<file path="config.mk">
export PLATFORM = ihp-sg13g2
export DESIGN_NAME = vlsu_axi_ot_limiter
export DESIGN_NICKNAME = d
export VERILOG_FILES = /design/src/rtl/vlsu_axi_ot_limiter.sv
export SDC_FILE = /design/constraint.sdc
export NUM_CORES = 1
export LEC_CHECK = 0
export ABC_AREA = 0
export BUFFER_PORTS_ARGS = -buffer_cell sg13g2_buf_1
export CAP_MARGIN = 15
export CORE_MARGIN = 20
export CORE_UTILIZATION = 28
export CTS_CLUSTER_DIAMETER = 200
export DETAILED_ROUTE_END_ITERATION = 6
export GPL_ROUTABILITY_DRIVEN = 1
export PLACE_DENSITY = 0.88
export SLEW_MARGIN = 15
export SYNTH_ARGS = -nofsm -noshare
export SYNTH_HDL_FRONTEND = slang
export SYNTH_SLANG_ARGS = --single-unit
</file>
<file path="constraint.sdc">
create_clock -name clk_i -period 2.66 [get_ports clk_i]
set_input_delay 0.532 -clock clk_i [delete_from_list [all_inputs] [get_ports clk_i]]
set_output_delay 0.532 -clock clk_i [all_outputs]
set_load 0.005 [all_outputs]
</file>
<file path="src/rtl/vlsu_axi_ot_limiter.sv">
// Outstanding-burst limiter and drain gate between the VLSU AXI master port and the interconnect.
// Optional stall-cycle counters are built when VLSU_OT_LIMITER_STATS_EN is defined.
module vlsu_axi_ot_limiter #(
  parameter int unsigned MaxOutstandingReads  = 8,
  parameter int unsigned MaxOutstandingWrites = 8,
  parameter type axi_req_t = struct packed {
    struct packed {
      logic [3:0]  id;
      logic [31:0] addr;
      logic [7:0]  len;
    } aw;
    logic aw_valid;
    struct packed {
      logic [31:0] data;
      logic [3:0]  strb;
      logic        last;
    } w;
    logic w_valid;
    logic b_ready;
    struct packed {
      logic [3:0]  id;
      logic [31:0] addr;
      logic [7:0]  len;
    } ar;
    logic ar_valid;
    logic r_ready;
  },
  parameter type axi_resp_t = struct packed {
    logic aw_ready;
    logic ar_ready;
    logic w_ready;
    logic b_valid;
    struct packed {
      logic [3:0] id;
      logic [1:0] resp;
    } b;
    logic r_valid;
    struct packed {
      logic [3:0]  id;
      logic [31:0] data;
      logic [1:0]  resp;
      logic        last;
    } r;
  },
  localparam int unsigned RdCntWidth = $clog2(MaxOutstandingReads + 1),
  localparam int unsigned WrCntWidth = $clog2(MaxOutstandingWrites + 1)
) (
  input  logic                  clk_i,
  input  logic                  rst_ni,
  input  axi_req_t              slv_req_i,
  output axi_resp_t             slv_resp_o,
  output axi_req_t              mst_req_o,
  input  axi_resp_t             mst_resp_i,
  input  logic                  drain_req_i,
  output logic                  drain_ack_o,
  output logic [RdCntWidth-1:0] rd_outstanding_o,
  output logic [WrCntWidth-1:0] wr_outstanding_o,
  output logic                  error_o
`ifdef VLSU_OT_LIMITER_STATS_EN
  ,
  output logic [31:0]           rd_stall_cycles_o,
  output logic [31:0]           wr_stall_cycles_o
`endif
);

  localparam logic [1:0] StRun     = 2'd0;
  localparam logic [1:0] StDrain   = 2'd1;
  localparam logic [1:0] StDrained = 2'd2;

  localparam logic [RdCntWidth-1:0] RdMax = RdCntWidth'(MaxOutstandingReads);
  localparam logic [WrCntWidth-1:0] WrMax = WrCntWidth'(MaxOutstandingWrites);

  logic [1:0]            r_state, w_state_nxt;
  logic [RdCntWidth-1:0] r_rd_cnt, w_rd_cnt_nxt;
  logic [WrCntWidth-1:0] r_wr_cnt, w_wr_cnt_nxt;
  logic                  r_error, w_error_nxt;
  logic                  r_drain_ack;

  logic w_ar_block, w_aw_block;
  logic w_ar_hs, w_aw_hs, w_r_hs, w_r_last_hs, w_b_hs;
  logic w_rd_underflow, w_wr_underflow;

  // Blocking depends only on registered state: no ready->valid combinational path.
  assign w_ar_block = (r_rd_cnt == RdMax) || (r_state != StRun);
  assign w_aw_block = (r_wr_cnt == WrMax) || (r_state != StRun);

  always_comb begin
    mst_req_o          = slv_req_i;
    mst_req_o.ar_valid = slv_req_i.ar_valid && !w_ar_block;
    mst_req_o.aw_valid = slv_req_i.aw_valid && !w_aw_block;
  end

  always_comb begin
    slv_resp_o          = mst_resp_i;
    slv_resp_o.ar_ready = mst_resp_i.ar_ready && !w_ar_block;
    slv_resp_o.aw_ready = mst_resp_i.aw_ready && !w_aw_block;
  end

  assign w_ar_hs     = slv_req_i.ar_valid && !w_ar_block && mst_resp_i.ar_ready;
  assign w_aw_hs     = slv_req_i.aw_valid && !w_aw_block && mst_resp_i.aw_ready;
  assign w_r_hs      = mst_resp_i.r_valid && slv_req_i.r_ready;
  assign w_r_last_hs = w_r_hs && mst_resp_i.r.last;
  assign w_b_hs      = mst_resp_i.b_valid && slv_req_i.b_ready;

  always_comb begin
    w_rd_cnt_nxt   = r_rd_cnt;
    w_rd_underflow = 1'b0;
    if (w_ar_hs && !w_r_last_hs) begin
      w_rd_cnt_nxt = r_rd_cnt + RdCntWidth'(1);
    end else if (!w_ar_hs && w_r_last_hs) begin
      if (r_rd_cnt == '0) begin
        w_rd_underflow = 1'b1;
      end else begin
        w_rd_cnt_nxt = r_rd_cnt - RdCntWidth'(1);
      end
    end
  end

  always_comb begin
    w_wr_cnt_nxt   = r_wr_cnt;
    w_wr_underflow = 1'b0;
    if (w_aw_hs && !w_b_hs) begin
      w_wr_cnt_nxt = r_wr_cnt + WrCntWidth'(1);
    end else if (!w_aw_hs && w_b_hs) begin
      if (r_wr_cnt == '0) begin
        w_wr_underflow = 1'b1;
      end else begin
        w_wr_cnt_nxt = r_wr_cnt - WrCntWidth'(1);
      end
    end
  end

  // resp[1] covers both SLVERR and DECERR.
  assign w_error_nxt = r_error || w_rd_underflow || w_wr_underflow ||
                       (w_r_hs && mst_resp_i.r.resp[1]) ||
                       (w_b_hs && mst_resp_i.b.resp[1]);

  always_comb begin
    w_state_nxt = r_state;
    case (r_state)
      StRun: begin
        if (drain_req_i) w_state_nxt = StDrain;
      end
      StDrain: begin
        if (!drain_req_i) begin
          w_state_nxt = StRun;
        end else if ((r_rd_cnt == '0) && (r_wr_cnt == '0)) begin
          w_state_nxt = StDrained;
        end
      end
      StDrained: begin
        if (!drain_req_i) w_state_nxt = StRun;
      end
      default: w_state_nxt = StRun;
    endcase
  end

  always_ff @(posedge clk_i or negedge rst_ni) begin
    if (!rst_ni) begin
      r_state     <= StRun;
      r_rd_cnt    <= '0;
      r_wr_cnt    <= '0;
      r_error     <= 1'b0;
      r_drain_ack <= 1'b0;
    end else begin
      r_state     <= w_state_nxt;
      r_rd_cnt    <= w_rd_cnt_nxt;
      r_wr_cnt    <= w_wr_cnt_nxt;
      r_error     <= w_error_nxt;
      r_drain_ack <= (w_state_nxt == StDrained);
    end
  end

  assign drain_ack_o      = r_drain_ack;
  assign rd_outstanding_o = r_rd_cnt;
  assign wr_outstanding_o = r_wr_cnt;
  assign error_o          = r_error;

`ifdef VLSU_OT_LIMITER_STATS_EN
  logic [31:0] r_rd_stall, r_wr_stall;

  always_ff @(posedge clk_i or negedge rst_ni) begin
    if (!rst_ni) begin
      r_rd_stall <= '0;
      r_wr_stall <= '0;
    end else begin
      if (slv_req_i.ar_valid && w_ar_block && (r_rd_stall != '1)) begin
        r_rd_stall <= r_rd_stall + 32'd1;
      end
      if (slv_req_i.aw_valid && w_aw_block && (r_wr_stall != '1)) begin
        r_wr_stall <= r_wr_stall + 32'd1;
      end
    end
  end

  assign rd_stall_cycles_o = r_rd_stall;
  assign wr_stall_cycles_o = r_wr_stall;
`endif

endmodule

</file>
<file path="ihp-sg13g2_excerpts/config.mk">
# Excerpt of ihp-sg13g2/config.mk
# A value set with ?= is a default, which the design's own settings replace.
export DONT_USE_CELLS += \
sg13g2_lgcp_1 \
sg13g2_sighold \
sg13g2_slgcp_1 \
sg13g2_dfrbp_2
export IO_PLACER_V ?= Metal2
export IO_PLACER_H ?= Metal3
export MIN_ROUTING_LAYER    ?= Metal2
export MAX_ROUTING_LAYER    ?= Metal5
</file>
<file path="ihp-sg13g2_excerpts/tech.lef">
# Excerpt of ihp-sg13g2/lef/sg13g2_tech.lef
LAYER Metal2
  TYPE ROUTING ;
  DIRECTION VERTICAL ;
  PITCH 0.48 ;
  WIDTH 0.20 ;
END Metal2
LAYER Metal3
  TYPE ROUTING ;
  DIRECTION HORIZONTAL ;
  PITCH 0.42 ;
  WIDTH 0.20 ;
END Metal3
LAYER Metal4
  TYPE ROUTING ;
  DIRECTION VERTICAL ;
  PITCH 0.48 ;
  WIDTH 0.20 ;
END Metal4
LAYER Metal5
  TYPE ROUTING ;
  DIRECTION HORIZONTAL ;
  PITCH 0.42 ;
  WIDTH 0.20 ;
END Metal5
# Excerpt of ihp-sg13g2/lef/sg13g2_stdcell.lef
SITE CoreSite
  CLASS CORE ;
  SIZE 0.48 BY 3.78 ;
END CoreSite
</file>
<file path="ihp-sg13g2_excerpts/setRC.tcl">
# Excerpt of ihp-sg13g2/setRC.tcl
# Resistance in kohm and capacitance in pF, per um of wire. Final timing uses extracted values instead.
set_layer_rc -layer Metal2 -resistance 2.53519E-03 -capacitance 1.69121E-04
set_layer_rc -layer Metal3 -resistance 1.54329E-03 -capacitance 1.82832E-04
set_layer_rc -layer Metal4 -resistance 6.31424E-04 -capacitance 1.66454E-04
set_layer_rc -layer Metal5 -resistance 6.84051E-04 -capacitance 8.57431E-05
set_wire_rc -signal -resistance 2.07259E-03 -capacitance 1.73072E-04
set_wire_rc -clock -resistance 2.48603E-03 -capacitance 1.44812E-04
</file>
<file path="ihp-sg13g2_excerpts/cells.lib">
/* An excerpt, not the whole library; the values are those that the flow read. It holds, for a
   selection of cell families, the type with the most total area after synthesis (run 1). It also
   covers part of the worst setup path after layout (run 1). Some of that path's arcs have their
   delay table, with only the index points near the path's slews and loads. Everything else is left
   out. */
/* ihp-sg13g2/lib/sg13g2_stdcell_typ_1p20V_25C.lib */
library (sg13g2_stdcell_typ_1p20V_25C) {
  delay_model : table_lookup;
  capacitive_load_unit (1,pf);
  leakage_power_unit : "1pW";
  time_unit : "1ns";
  voltage_unit : "1V";
  nom_temperature : 25;
  nom_voltage : 1.2;
  operating_conditions (sg13g2_stdcell_typ_1p20V_25C) {
    process : 1;
    temperature : 25;
    voltage : 1.2;
  }
  lu_table_template (TIMING_DELAY_7x7ds1) {
    variable_1 : input_net_transition;
    variable_2 : total_output_net_capacitance;
  }
  cell (sg13g2_a21oi_2) {
    area : 14.5152;
    pin (Y) {
      direction : "output";
      function : "!((A1*A2)+B1)";
      timing () {
        related_pin : "A2";
        timing_sense : negative_unate;
        timing_type : combinational;
        cell_fall (TIMING_DELAY_7x7ds1) {
          index_1 ("0.0966, 0.174, 0.3294");
          index_2 ("0.001, 0.0468");
          values ( \
            "0.0687005, 0.175312", \
            "0.0866366, 0.20758", \
            "0.11129, 0.26087" \
          );
        }
      }
    }
    pin (A1) {
      direction : "input";
      capacitance : 0.00581304;
      rise_capacitance : 0.00575811;
      fall_capacitance : 0.00586796;
    }
    pin (A2) {
      direction : "input";
      capacitance : 0.00608028;
      rise_capacitance : 0.00617136;
      fall_capacitance : 0.0059892;
    }
    pin (B1) {
      direction : "input";
      capacitance : 0.00564011;
      rise_capacitance : 0.00578165;
      fall_capacitance : 0.00549856;
    }
  }
  cell (sg13g2_and2_1) {
    area : 9.072;
    cell_leakage_power : 137.61;
    pin (X) {
      direction : "output";
      function : "(A*B)";
    }
    pin (A) {
      direction : "input";
      capacitance : 0.00254256;
      rise_capacitance : 0.00254437;
      fall_capacitance : 0.00254074;
    }
    pin (B) {
      direction : "input";
      capacitance : 0.00253612;
      rise_capacitance : 0.0025895;
      fall_capacitance : 0.00248274;
    }
  }
  cell (sg13g2_buf_1) {
    area : 7.2576;
    cell_leakage_power : 110.317;
    pin (X) {
      direction : "output";
      function : "A";
      timing () {
        related_pin : "A";
        timing_sense : positive_unate;
        timing_type : combinational;
        cell_fall (TIMING_DELAY_7x7ds1) {
          index_1 ("0.0186, 0.0966");
          index_2 ("0.001, 0.0234");
          values ( \
            "0.0526983, 0.107891", \
            "0.0854813, 0.142136" \
          );
        }
      }
    }
    pin (A) {
      direction : "input";
      capacitance : 0.00226339;
      rise_capacitance : 0.00229273;
      fall_capacitance : 0.00223405;
    }
  }
  cell (sg13g2_dfrbpq_1) {
    area : 48.9888;
    cell_leakage_power : 510.516;
    pin (Q) {
      direction : "output";
      function : "IQ";
      timing () {
        related_pin : "CLK";
        timing_sense : non_unate;
        timing_type : rising_edge;
        cell_fall (TIMING_DELAY_7x7ds1) {
          index_1 ("0.0186, 0.0966");
          index_2 ("0.001, 0.0234, 0.039");
          values ( \
            "0.154285, 0.209118, 0.243731", \
            "0.191894, 0.246853, 0.281603" \
          );
        }
      }
    }
    pin (CLK) {
      direction : "input";
      capacitance : 0.00276968;
      rise_capacitance : 0.00296935;
      fall_capacitance : 0.00253673;
    }
    pin (D) {
      direction : "input";
      capacitance : 0.00141962;
      rise_capacitance : 0.00140953;
      fall_capacitance : 0.00142972;
    }
    pin (RESET_B) {
      direction : "input";
      capacitance : 0.00508666;
      rise_capacitance : 0.00509659;
      fall_capacitance : 0.00507838;
    }
    ff (IQ,IQN) {
      clear : "RESET_B'";
      clocked_on : "CLK";
      next_state : "D";
    }
  }
  cell (sg13g2_nand3_1) {
    area : 9.072;
    cell_leakage_power : 87.1848;
    pin (Y) {
      direction : "output";
      function : "!(A*B*C)";
    }
    pin (A) {
      direction : "input";
      capacitance : 0.00287977;
      rise_capacitance : 0.00291574;
      fall_capacitance : 0.0028438;
    }
    pin (B) {
      direction : "input";
      capacitance : 0.00300949;
      rise_capacitance : 0.00311491;
      fall_capacitance : 0.00290407;
    }
    pin (C) {
      direction : "input";
      capacitance : 0.00297917;
      rise_capacitance : 0.00310025;
      fall_capacitance : 0.00285809;
    }
  }
  cell (sg13g2_nor3_2) {
    area : 16.3296;
    pin (Y) {
      direction : "output";
      function : "!(A+B+C)";
      timing () {
        related_pin : "C";
        timing_sense : negative_unate;
        timing_type : combinational;
        cell_rise (TIMING_DELAY_7x7ds1) {
          index_1 ("0.0186, 0.0966, 0.174");
          index_2 ("0.001, 0.0468");
          values ( \
            "0.0462979, 0.253526", \
            "0.0695274, 0.282839", \
            "0.0837911, 0.313448" \
          );
        }
      }
    }
    pin (A) {
      direction : "input";
      capacitance : 0.00575969;
      rise_capacitance : 0.00569391;
      fall_capacitance : 0.00582547;
    }
    pin (B) {
      direction : "input";
      capacitance : 0.0057518;
      rise_capacitance : 0.00575015;
      fall_capacitance : 0.00575344;
    }
    pin (C) {
      direction : "input";
      capacitance : 0.00557185;
      rise_capacitance : 0.00574315;
      fall_capacitance : 0.00540054;
    }
  }
}
</file>
-- Word-level counts from Yosys, hierarchy flattened
Index checks and enable logic that the tools add are counted.
- word-level logic and storage cells: 69
- input port bits: 183
- bits in registers: 12
- output and inout bits: 190
- add/subtract/negate cells: 4
- muxes and demuxes: 17
- eq/ne operators: 7
- reduce and logical (&&, ||, !) cells: 36
- operators with widths (cell ; number):
    2-to-1 mux 4 bit ; 6
    logical AND 1 bit ; 16
    adder 4 x 1 -> 4 bit (second input constant) ; 2
    == test 4 bit (second input constant) ; 2
    logical NOT 4 bit ; 2
    2-to-1 mux 2 bit ; 4
    subtractor 4 x 1 -> 4 bit (second input constant) ; 2
    logical NOT 1 bit ; 6
    logical OR 1 bit ; 6
    2-to-1 mux 1 bit ; 6
    one-hot mux 2 bit (3 select lines) ; 1
    nonzero test 2 bit ; 3
    == test 2 bit (second input constant) ; 2
    inequality test 2 bit (second input constant) ; 2
    AND reduction 2 bit ; 2
    == test 2 x 1 -> 1 bit (second input constant) ; 1
    logical NOT 2 bit ; 1

-- Logic depth before layout (Yosys ltp)
Gate-level depths: netlist (run 1).
- depth after elaboration: 13
- depth in mapped cells: 5

-- Worst setup path after synthesis (run 1)
OpenSTA, ideal clock, no wires.
- path type: input-to-reg
- start: input port mst_resp_i[0] (netlist bit)
- end: register r_rd_cnt[2] (netlist: rd_outstanding_o[2])
- path buffers: 0
- setup slack: 1425 ps
- stages on the path: 5
- arrival: 1117 ps
- cells stage by stage: nand3_1 or3_1 a21o_1 o21ai_1 mux2_1
- cells in the longest elaborated chain, start to end: 5
- ends and longest elaborated chain (what ; RTL line ; RTL):
    from (decl) ; 53 ; input axi_resp_t mst_resp_i,
    logical AND 1 bit * ; 102 ; assign w_r_last_hs = w_r_hs && mst_resp_i.r.last;
    logical NOT 1 bit ; 108 ; if (w_ar_hs && !w_r_last_hs) begin
    logical AND 1 bit ; 108 ;
    inequality test 2 bit (no source line) or nonzero test 2 bit (tied branches) ; n/a ;
    AND reduction 2 bit (no source line) ; n/a ;
    to (signal assigned) ; 167 ; r_rd_cnt <= w_rd_cnt_nxt;
    to (decl) ; 74 ; logic [RdCntWidth-1:0] r_rd_cnt, w_rd_cnt_nxt;
Every way passes the cells marked *; elsewhere a longest branch is shown, timed or not.
A chain may end at the register's enable or synchronous reset.

-- Cells and area after synthesis (run 1), for the excerpt's cell types
- cells by type (cell type ; number ; total area (sq um)):
    buf_1 ; 176 ; 1277.3
    dfrbpq_1 ; 11 ; 538.9
    and2_1 ; 12 ; 108.9
    nand3_1 ; 11 ; 99.8
    nor3_2 ; 2 ; 32.7
    a21oi_2 ; 1 ; 14.5
    types not in the excerpt (19) ; 48 ; 526.1
    all cells ; 261 ; 2598.2

-- Slew, load and delay along the final worst setup path (run 1)
Loads are pin plus wire capacitance. Wire resistance can move a delay away from a plain table lookup.
- path type: reg-to-output
- clock arrival at the launching flip-flop: 0.1675 ns
- arc by arc (cell type ; pins ; transitions ; wire delay to the input (ns) ; input slew (ns) ; fanout ; output load (pF) ; arc delay (ns)):
    dfrbpq_1 ; CLK->Q ; rise->fall ; 0.0000 ; 0.0429 ; 7 ; 0.0300 ; 0.2353
    nor3_2 ; C->Y ; fall->rise ; 0.0004 ; 0.0975 ; 4 ; 0.0217 ; 0.1661
    a21oi_2 ; A2->Y ; rise->fall ; 0.0004 ; 0.1714 ; 4 ; 0.0166 ; 0.1268
    and2_1 ; B->X ; fall->fall ; 0.0002 ; 0.0842 ; 1 ; 0.0046 ; 0.1008
    buf_1 ; A->X ; fall->fall ; 0.0000 ; 0.0265 ; 1 ; 0.0074 ; 0.0718
- arrival: 0.8695 ns
- required time: 2.1280 ns
- setup slack: 1.2585 ns

==> out/metrics.yaml, run 1 <==
vias: 1039
metal4_length_um: 708
power.density_nw_per_um2: 364
holdPathStages: 2
wl_per_cell_um: 65.1
grt_pass1_wl_um: 10700
worstReg2RegStart: "drain_ack_o"
clk_latency_ps: 170
boundaryPins: 373
synth_flop_cell: "dfrbpq_1"
relSlewSlack: 0.907
wl_um: 8200
drv_cap: 0
dpl-instance-area_um2: 1590
core_um2: 8710
grt_pass1_vias: 1070
fillers: 626
synth-compound-area-share: 0.0607
cts_tree: "built"
dp.cells: 122
first_pass_iters: 6
synthMuxAreaShare: 0.0349
yosys.area.top_type: "buf_1"
fp.dieH_um: 136
cts.sinks: 11
numCtsBuffers: 3
synth_nets: 444
yosys.area_share.simple: 0.184
antenna_found_initial: 0
areaGrowthSynthToFinish_pct: -36.9
p_comb_frac: 0.316
critPathKind: "flop to primary output"
switchingPower_w: 0.000172
drc: 0
internal_power_w: 0.000424
slew_viol_final: 0
fin_util: 0.188
wl_metal2_um: 3940
outcome: "complete, no violations"
max_freq_mhz: 714
cp.arrival_ps: 870
ys_seq_elements: 11
grt_max_degree: 9
wl_metal3_um: 3550
dieArea_um2: 18600
whs_ps: 319
critPathLaunchType: "flop"
rsz0062_at_grt: "no"
avgSynthCellArea_um2: 9.95
yosysMostFrequentCell: "buf_1"
fin_crit_ps: 1400
holdPathEnd: "error_o"
clock_power_share: 0.133
synth_common_cells: "buf_1, and2_1, dfrbpq_1, nand3_1"
synthCells: 261
fin_tns_setup_ps: 0
ir_worst_vdd_v: 0.00260
hp-start: "error_o"
final.period_utilization: 0.527
final_nets: 310
synth_top_area_share: 0.492
setup_violations: 0
syn_area_um2: 2600
nWellTaps: 0
cts_root_buf: "buf_4"
ys_top_cells_by_area: "buf_1, dfrbpq_1, and2_1, nand3_1, mux2_1"
cts_resized: 0
leakagePower_nw: 447
critPathCaptureType: "primary output"
place.gp.congestion: 0.534
ant_nets: 0
worst_pin_slew_ps: 234
port_buffers: 34
die_w_um: 136
p_sw_frac: 0.289
power_frac_seq: 0.552
reg2regPathDepth: 5
synth_comb_area_leader: "buffers and inverters"
critPathMaxFanout: 7
ys_seq_area_frac: 0.207
fanout_violations: 0
hold_viol: 0
row_count: 24
htreeDepth: 1
cts_buffer_depth: 2
ctsHoldBuffers: 0
hpwl_um: 7280
min_path_type: "flop to flop"
drtIter0Drc: 45
fin_skew_ps: 0.268
initial_core_util: 0.298
crit_required_ps: 2130
grt_usage: 0.0574
viasPerCell: 8.25
antenna_cells: 0
synth_xor_area_frac: 0.0168
final_area_um2: 1640
cts_setup_buffers: 0
overflow: 0
rr_endpoint: "wr_outstanding_o[1]"
instances_no_fill: 126
drive_gt1_frac: 0.0635
ys_warn_count: 1
reg2reg_slack_ps: 1510
synth_cell_types: 25
clk_transition_reported_paths_ps: 40
-- worst max-delay path: stages, from the launching register on --
cell and delay (ps):
dfrbpq_1 240, nor3_2 170, a21oi_2 130, and2_1 100, buf_1 70
-- area by class of cell --
type	instances	area, um2	share of cell area
multi-input cells	72	771	0.471
clock inverters	1	5.44	0.00332
clock buffers	3	43.5	0.0266
inverters	2	10.9	0.00664
flip-flops and latches	11	539	0.329
repair buffers	37	269	0.164
-- cell usage in the layout (no fill, tap or decap) --
| master | instances |
|---|---|
| buf_1 | 37 |
| and2_1 | 12 |
| nand3_1 | 11 |
| dfrbpq_1 | 11 |
| o21ai_1 | 5 |
| mux2_1 | 5 |
| a21oi_1 | 4 |
| nor2b_1 | 4 |
| a21o_1 | 4 |
| inv_1 | 3 |
| nand2_1 | 3 |
| nand4_1 | 3 |
| xor2_1 | 3 |
| nor3_1 | 3 |
| buf_4 | 3 |
| nor3_2 | 2 |
| nand2b_1 | 2 |
| nand3b_1 | 2 |
| or3_1 | 2 |
| or2_1 | 1 |
| a21oi_2 | 1 |
| nor2_2 | 1 |
| a22oi_1 | 1 |
| nand2_2 | 1 |
| and3_1 | 1 |
| nor2_1 | 1 |
-- through the flow --
step,power [W],worst slack (ps)
3_3_place_gp,0.000513,1310
6_report,0.000597,1260
4_1_cts,0.000599,1260
2_1_floorplan,0.000506,1420
5_1_grt,0.000634,1170
3_5_place_dp,0.000521,1240
-- kinds of logic (layout without fill, tap and decap cells) --
| kind of cell | Yosys count | in the layout |
|---|---|---|
| AO/OA/AOI/OAI | 15 | 15 |
| AND/OR/NAND/NOR | 49 | 49 |
| multiplexers | 5 | 5 |
| XOR/XNOR | 3 | 3 |
| buffers and inverters | 178 | 43 |
| flip-flops | 11 | 11 |
-- registers in the layout (all words and copies together) (netlist names) --
register / flops
rd_outstanding_o: 4
error_o: 1
drain_ack_o: 1
wr_outstanding_o: 4
r_state: 1
-- per-layer routing --
layer   vias up  share of wire  GRT usage
Metal1      395              -          -
Metal2      543           0.48      0.129
Metal3      101           0.43     0.0857
Metal4        0          0.086     0.0232
Metal5        -              0          0
-- worst max path at each step --
stage,from,endpoint,depth (start not counted)
after floorplan,mst_resp_i[0],rd_outstanding_o[2],5
after global placement,slv_req_i[0],rd_outstanding_o[2],6
after detailed placement,slv_req_i[0],rd_outstanding_o[2],6
after CTS,wr_outstanding_o[2],mst_req_o[85],4
after global routing,wr_outstanding_o[2],slv_resp_o[49],4
final,wr_outstanding_o[2],mst_req_o[85],4
-- power by group through the flow --
stage	clock [W]	sequential, W	combinational (W)
finish	0.0000791	0.000329	0.000189
global route	0.0000863	0.000335	0.000213
CTS	0.0000792	0.000329	0.000191
detailed placement	0	0.000331	0.000189
global placement	0	0.000330	0.000183
floorplan	0	0.000338	0.000168
Power figures use the tool's default switching activity.
==> run 2: changes to the inputs <==
--- a/config.mk
+++ b/config.mk
@@ -9,11 +9,11 @@
 export BUFFER_PORTS_ARGS = -buffer_cell sg13g2_buf_1
 export CAP_MARGIN = 15
 export CORE_MARGIN = 20
-export CORE_UTILIZATION = 28
+export CORE_UTILIZATION = 26
 export CTS_CLUSTER_DIAMETER = 200
 export DETAILED_ROUTE_END_ITERATION = 6
 export GPL_ROUTABILITY_DRIVEN = 1
-export PLACE_DENSITY = 0.88
+export PLACE_DENSITY = 0.83
 export SLEW_MARGIN = 15
 export SYNTH_ARGS = -nofsm -noshare
 export SYNTH_HDL_FRONTEND = slang
==> constraint.sdc (replaced) <==
create_clock -name clk_i -period 1.3 [get_ports clk_i]
set_input_delay 0.26 -clock clk_i [delete_from_list [all_inputs] [get_ports clk_i]]
set_output_delay 0.26 -clock clk_i [all_outputs]
set_load 0.005 [all_outputs]
==> run 2 against run 1 <==
Net effect:
- final area did not move
- global-route usage fell by 0.81 points
- register-to-register slack got worse by 1300 ps
- largest cell class unchanged
==> out/metrics.yaml, run 2 (synthesized netlist as in run 1, its figures left out) <==
dp_slack_ps: 180  # -1060 ps
min_path_type: "primary input to flop"
crit_path_end: "mst_req_o[85]"
setup_violations: 0  # unchanged
antenna_found_initial: 0  # unchanged
first_pass_iters: 2  # -4
overflow: 0  # unchanged
power_frac_seq: 0.550  # -0.002
layout_commonest_cell: "buf_1"
drv_cap: 0  # unchanged
fanout_violations: 0  # unchanged
crit_chain: "nor3_2 > a21oi_2 > and2_1 > buf_1"
critPathLaunchType: "flop"
drc: 0  # unchanged
grt_usage: 0.0493  # -0.00811
vias: 1034  # -0.48%
grt_pass1_wl_um: 9900  # -7.3%
initial_core_util: 0.277  # -0.0216
htreeDepth: 1  # unchanged
ir_worst_vdd_v: 0.00421  # +62%
slew_viol_final: 0  # unchanged
max_freq_mhz: 884
final_cell_mix: "buf_1, and2_1, nand3_1, dfrbpq_1"
switchingPower_w: 0.000365  # +110%
crit_path_start: "wr_outstanding_o[2]"
internal_power_w: 0.000867  # +100%
hpwl_um: 6440  # -12%
fin_skew_ps: 2.67  # +2.40 ps
critPathKind: "flop to primary output"
viasPerCell: 8.21  # -0.48%
fin_tns_setup_ps: 0  # unchanged
worst_pin_slew_ps: 234  # +0.0339 ps
crit_required_ps: 1040  # -1090 ps
worstReg2RegStart: "drain_ack_o"
cp.arrival_ps: 870  # about the same
reg2reg_slack_ps: 170  # -1340 ps
critPathTopFamily: "simple AND/OR/NAND/NOR gates"
boundaryPins: 373  # unchanged
fin_crit_ps: 1130
p_comb_frac: 0.312  # -0.004
critPathCaptureType: "primary output"
grt_max_degree: 9  # unchanged
leakagePower_nw: 490  # +9.5%
cp_slowest_cell: "dfrbpq_1"
areaGrowthSynthToFinish_pct: -36.9  # unchanged
wl_um: 7660  # -6.7%
holdPathStages: 2  # unchanged
crit_buf_inv: 1  # unchanged
clk_transition_reported_paths_ps: 40  # about the same
cpPeakStageDelay_ps: 240  # about the same
multi_input_area_um2: 771  # unchanged
ctsHoldBuffers: 0  # unchanged
final_nets: 310  # unchanged
clock_power_share: 0.138  # +0.005
core_um2: 9390  # +7.8%
cts_tree: "built"
outcome: "complete, no violations"
path_depth: 4  # unchanged
hold_viol: 0  # unchanged
p_sw_frac: 0.296  # +0.00709
drtIter0Drc: 73  # +62%
cts_resized: 0  # unchanged
drive_gt1_frac: 0.0635  # unchanged
fillers: 682  # +8.9%
dieArea_um2: 19600  # +5.4%
critPathMaxFanout: 7  # unchanged
cts_buffer_depth: 2  # unchanged
cts_setup_buffers: 0  # unchanged
nWellTaps: 0  # unchanged
fin_ws_ps: 169  # -1090 ps
relSlewSlack: 0.907  # about the same
fp.dieH_um: 140  # +2.7%
grt_pass1_vias: 1104  # +3.2%
place.gp.congestion: 0.594  # +11%
wl_per_cell_um: 60.8  # -6.7%
antenna_cells: 0  # unchanged
ant_nets: 0  # unchanged
rsz0062_at_grt: "no"
seq_area_um2: 539  # unchanged
die_w_um: 140  # +2.7%
final.period_utilization: 0.870
reg2regPathDepth: 5  # unchanged
cts_root_buf: "buf_4"
rr_endpoint: "wr_outstanding_o[0]"
row_count: 25  # +4.2%
clk_latency_ps: 180  # about the same
power.density_nw_per_um2: 752  # +110%
numCtsBuffers: 3  # unchanged
port_buffers: 34  # unchanged
cts.sinks: 11  # unchanged
==> run 2: layout make-up <==
| class | count | area share |
|---|---|---|
| multi-input cells | 72 | 0.471 |
| inverters | 2 | 0.00664 |
| repair buffers | 37 | 0.164 |
| clock buffers | 3 | 0.0266 |
| clock inverters | 1 | 0.00332 |
| flip-flops and latches | 11 | 0.329 |
==> run 2: worst min path at each step <==
stage	end	slack, ps	start
4_1_cts	drain_ack_o	260	drain_req_i
5_1_grt	drain_ack_o	250	drain_req_i
3_5_place_dp	error_o	310	error_o
2_1_floorplan	error_o	300	error_o
3_3_place_gp	error_o	310	error_o
6_report	drain_ack_o	250	drain_req_i
==> run 2: per-stage QoR <==
step | std cells | hold WS [ps] | util | power (W) | instance area (um2)
2_1_floorplan | 261 | 301 | - | 0.00104 | 2600
3_3_place_gp | 122 | 306 | 0.169 | 0.00105 | 1590
3_5_place_dp | 122 | 308 | 0.169 | 0.00107 | 1590
4_1_cts | 126 | 255 | 0.174 | 0.00124 | 1640
5_1_grt | 126 | 249 | 0.174 | 0.00130 | 1640
6_report | 126 | 251 | 0.174 | 0.00123 | 1640
==> run 2: worst reg2reg max path, stage by stage, from the launching register on <==
cell and delay [ps]:
dfrbpq_1 210, or2_1 160, a21oi_2 100, nand3_1 240, mux2_1 200, xor2_1 100
==> run 2: layer usage <==
layer	up-vias	global-route usage	wire length, um
Metal5	-	0	0
Metal4	0	0.0265	801
Metal3	90	0.0846	3770
Metal2	549	0.0898	3080
Metal1	395	-	-
==> run 2: power by group through the flow <==
stage          Sequential [W]  Clock (W)  Combinational, W
2_1_floorplan        0.000691          0          0.000344
3_3_place_gp         0.000676          0          0.000378
3_5_place_dp         0.000682          0          0.000383
4_1_cts              0.000676   0.000174          0.000387
5_1_grt              0.000688   0.000191          0.000425
6_report             0.000678   0.000171          0.000384
==> run 3: changes to the inputs <==
--- a/config.mk
+++ b/config.mk
@@ -9,11 +9,11 @@
 export BUFFER_PORTS_ARGS = -buffer_cell sg13g2_buf_1
 export CAP_MARGIN = 15
 export CORE_MARGIN = 20
-export CORE_UTILIZATION = 26
+export CORE_UTILIZATION = 28
 export CTS_CLUSTER_DIAMETER = 200
 export DETAILED_ROUTE_END_ITERATION = 6
 export GPL_ROUTABILITY_DRIVEN = 1
-export PLACE_DENSITY = 0.83
+export PLACE_DENSITY = 0.88
 export SLEW_MARGIN = 15
 export SYNTH_ARGS = -nofsm -noshare
 export SYNTH_HDL_FRONTEND = slang
==> constraint.sdc (replaced) <==
create_clock -name clk_i -period 1.4 [get_ports clk_i]
set_input_delay 0.28 -clock clk_i [delete_from_list [all_inputs] [get_ports clk_i]]
set_output_delay 0.28 -clock clk_i [all_outputs]
set_load 0.005 [all_outputs]
==> run 3 against run 2 <==
Net effect:
- non-clock buffer count unchanged
- total power down 8.0%
- clock power down 12%
- setup slack better by 74 ps
- sequential power down 7.2%
- register-to-register slack better by 100 ps
- combinational power down 7.6%
- critical endpoint is now slv_resp_o[49]
- via count down 4.2%
- largest power group unchanged
- routed wire length up 7.6%
- critical path depth unchanged
==> out/metrics.yaml, run 3 (synthesized netlist as in run 1, its figures left out) <==
outcome: "complete, no violations"
hold_viol: 0  # unchanged
viasPerCell: 7.87  # -4.2%
fanout_violations: 0  # unchanged
cpPeakStageDelay_ps: 240  # about the same
antenna_found_initial: 0  # unchanged
fp.dieH_um: 136  # -2.6%
multi_input_area_um2: 771  # unchanged
p_sw_frac: 0.289  # -0.00684
htreeDepth: 1  # unchanged
cts_setup_buffers: 0  # unchanged
initial_core_util: 0.298  # +0.0216
setup_violations: 0  # unchanged
power.density_nw_per_um2: 692  # -8.0%
drc: 0  # unchanged
fin_ws_ps: 242  # +73.6 ps
dpl-instance-area_um2: 1590  # unchanged
crit_chain: "nor3_2 > a21oi_2 > and2_1 > buf_1"
cts_tree: "built"
ir_worst_vdd_v: 0.00527  # +25%
grt_max_degree: 9  # unchanged
ant_nets: 0  # unchanged
internal_power_w: 0.000805  # -7.1%
leakagePower_nw: 443  # -9.5%
fin_skew_ps: 2.39  # -0.279 ps
critPathKind: "flop to primary output"
clock_power_share: 0.132  # -0.006
final.period_utilization: 0.827
boundaryPins: 373  # unchanged
hpwl_um: 7310  # +14%
crit_buf_inv: 1  # unchanged
grt_pass1_wl_um: 10500  # +6.3%
slew_viol_final: 0  # unchanged
critPathMaxFanout: 7  # unchanged
dp.cells: 122  # unchanged
rsz0062_at_grt: "no"
relSlewSlack: 0.904  # -0.00301
final_cell_mix: "buf_1, and2_1, nand3_1, dfrbpq_1"
die_w_um: 136  # -2.6%
min_path_type: "primary input to flop"
ctsHoldBuffers: 0  # unchanged
whs_ps: 292  # +40.8 ps
worst_pin_slew_ps: 241  # +7.54 ps
antenna_cells: 0  # unchanged
numCtsBuffers: 3  # unchanged
nWellTaps: 0  # unchanged
power_frac_seq: 0.555  # +0.005
wl_um: 8240  # +7.6%
drive_gt1_frac: 0.0635  # unchanged
fillers: 643  # -5.7%
clk_transition_reported_paths_ps: 40  # about the same
cp_slowest_cell: "dfrbpq_1"
fin_crit_ps: 1160
cp.arrival_ps: 880  # about the same
cts_root_buf: "buf_4"
seq_area_um2: 539  # unchanged
row_count: 24  # -4.0%
port_buffers: 34  # unchanged
wl_per_cell_um: 65.4  # +7.6%
cts.sinks: 11  # unchanged
critPathTopFamily: "simple AND/OR/NAND/NOR gates"
overflow: 0  # unchanged
critPathCaptureType: "primary output"
clk_latency_ps: 170  # about the same
drtIter0Drc: 39  # -47%
critPathLaunchType: "flop"
vias: 991  # -4.2%
switchingPower_w: 0.000328  # -10%
core_um2: 8710  # -7.2%
max_freq_mhz: 864
layout_commonest_cell: "buf_1"
fin_tns_setup_ps: 0  # unchanged
place.gp.congestion: 0.534  # -10%
cts_buffer_depth: 2  # unchanged
areaGrowthSynthToFinish_pct: -36.9  # unchanged
drv_cap: 0  # unchanged
cts_resized: 0  # unchanged
grt_pass1_vias: 1035  # -6.3%
dp_slack_ps: 249  # +68.5 ps
first_pass_iters: 4  # +2
final_area_um2: 1640  # unchanged
p_comb_frac: 0.313  # about the same
instances_no_fill: 126  # unchanged
final_nets: 310  # unchanged
grt_usage: 0.0565  # +0.00716
crit_required_ps: 1120  # +80 ps
dieArea_um2: 18600  # -5.1%
[run 3: cell counts in the layout (fill, tap and decap cells not counted)]
No cell type changed its count.
[run 3: path summary, 6_finish.rpt]
check	startpoint	to	slack (ps)	cells after the start
max	wr_outstanding_o[2]	slv_resp_o[49]	240	4
max reg2reg	drain_ack_o	wr_outstanding_o[1]	270	5
max in group asynchronous	rst_ni	rd_outstanding_o[3]	720	2
min in group asynchronous	rst_ni	wr_outstanding_o[2]	480	1
min	drain_req_i	drain_ack_o	290	2
min reg2reg	error_o	error_o	330	2
[run 3: routing by layer]
layer / global-route usage / routed length [um] / up-vias
Metal5: 0 / 0 / -
Metal1: - / - / 397
Metal3: 0.0814 / 3520 / 86
Metal4: 0.0232 / 678 / 0
Metal2: 0.130 / 4040 / 508
[run 3: cell type report]
| cell class | count | area share |
|---|---|---|
| Timing Repair Buffer | 37 | 0.164 |
| Multi-Input combinational cell | 72 | 0.471 |
| Clock inverter | 1 | 0.00332 |
| Sequential cell | 11 | 0.329 |
| Inverter | 2 | 0.00664 |
| Clock buffer | 3 | 0.0266 |
[run 3: power by group through the flow]
| stage | sequential, W | combinational, W | clock (W) |
|---|---|---|---|
| after floorplan | 0.000642 | 0.000319 | 0 |
| final | 0.000629 | 0.000355 | 0.000150 |
| after detailed placement | 0.000632 | 0.000357 | 0 |
| after CTS | 0.000629 | 0.000359 | 0.000151 |
| after global routing | 0.000640 | 0.000394 | 0.000162 |
| after global placement | 0.000624 | 0.000347 | 0 |
[run 3: stage by stage]
| stage | util | power, W |
|---|---|---|
| after floorplan | - | 0.000961 |
| after global placement | 0.183 | 0.000972 |
| after detailed placement | 0.183 | 0.000989 |
| after CTS | 0.188 | 0.00114 |
| after global routing | 0.188 | 0.00120 |
| final | 0.188 | 0.00113 |
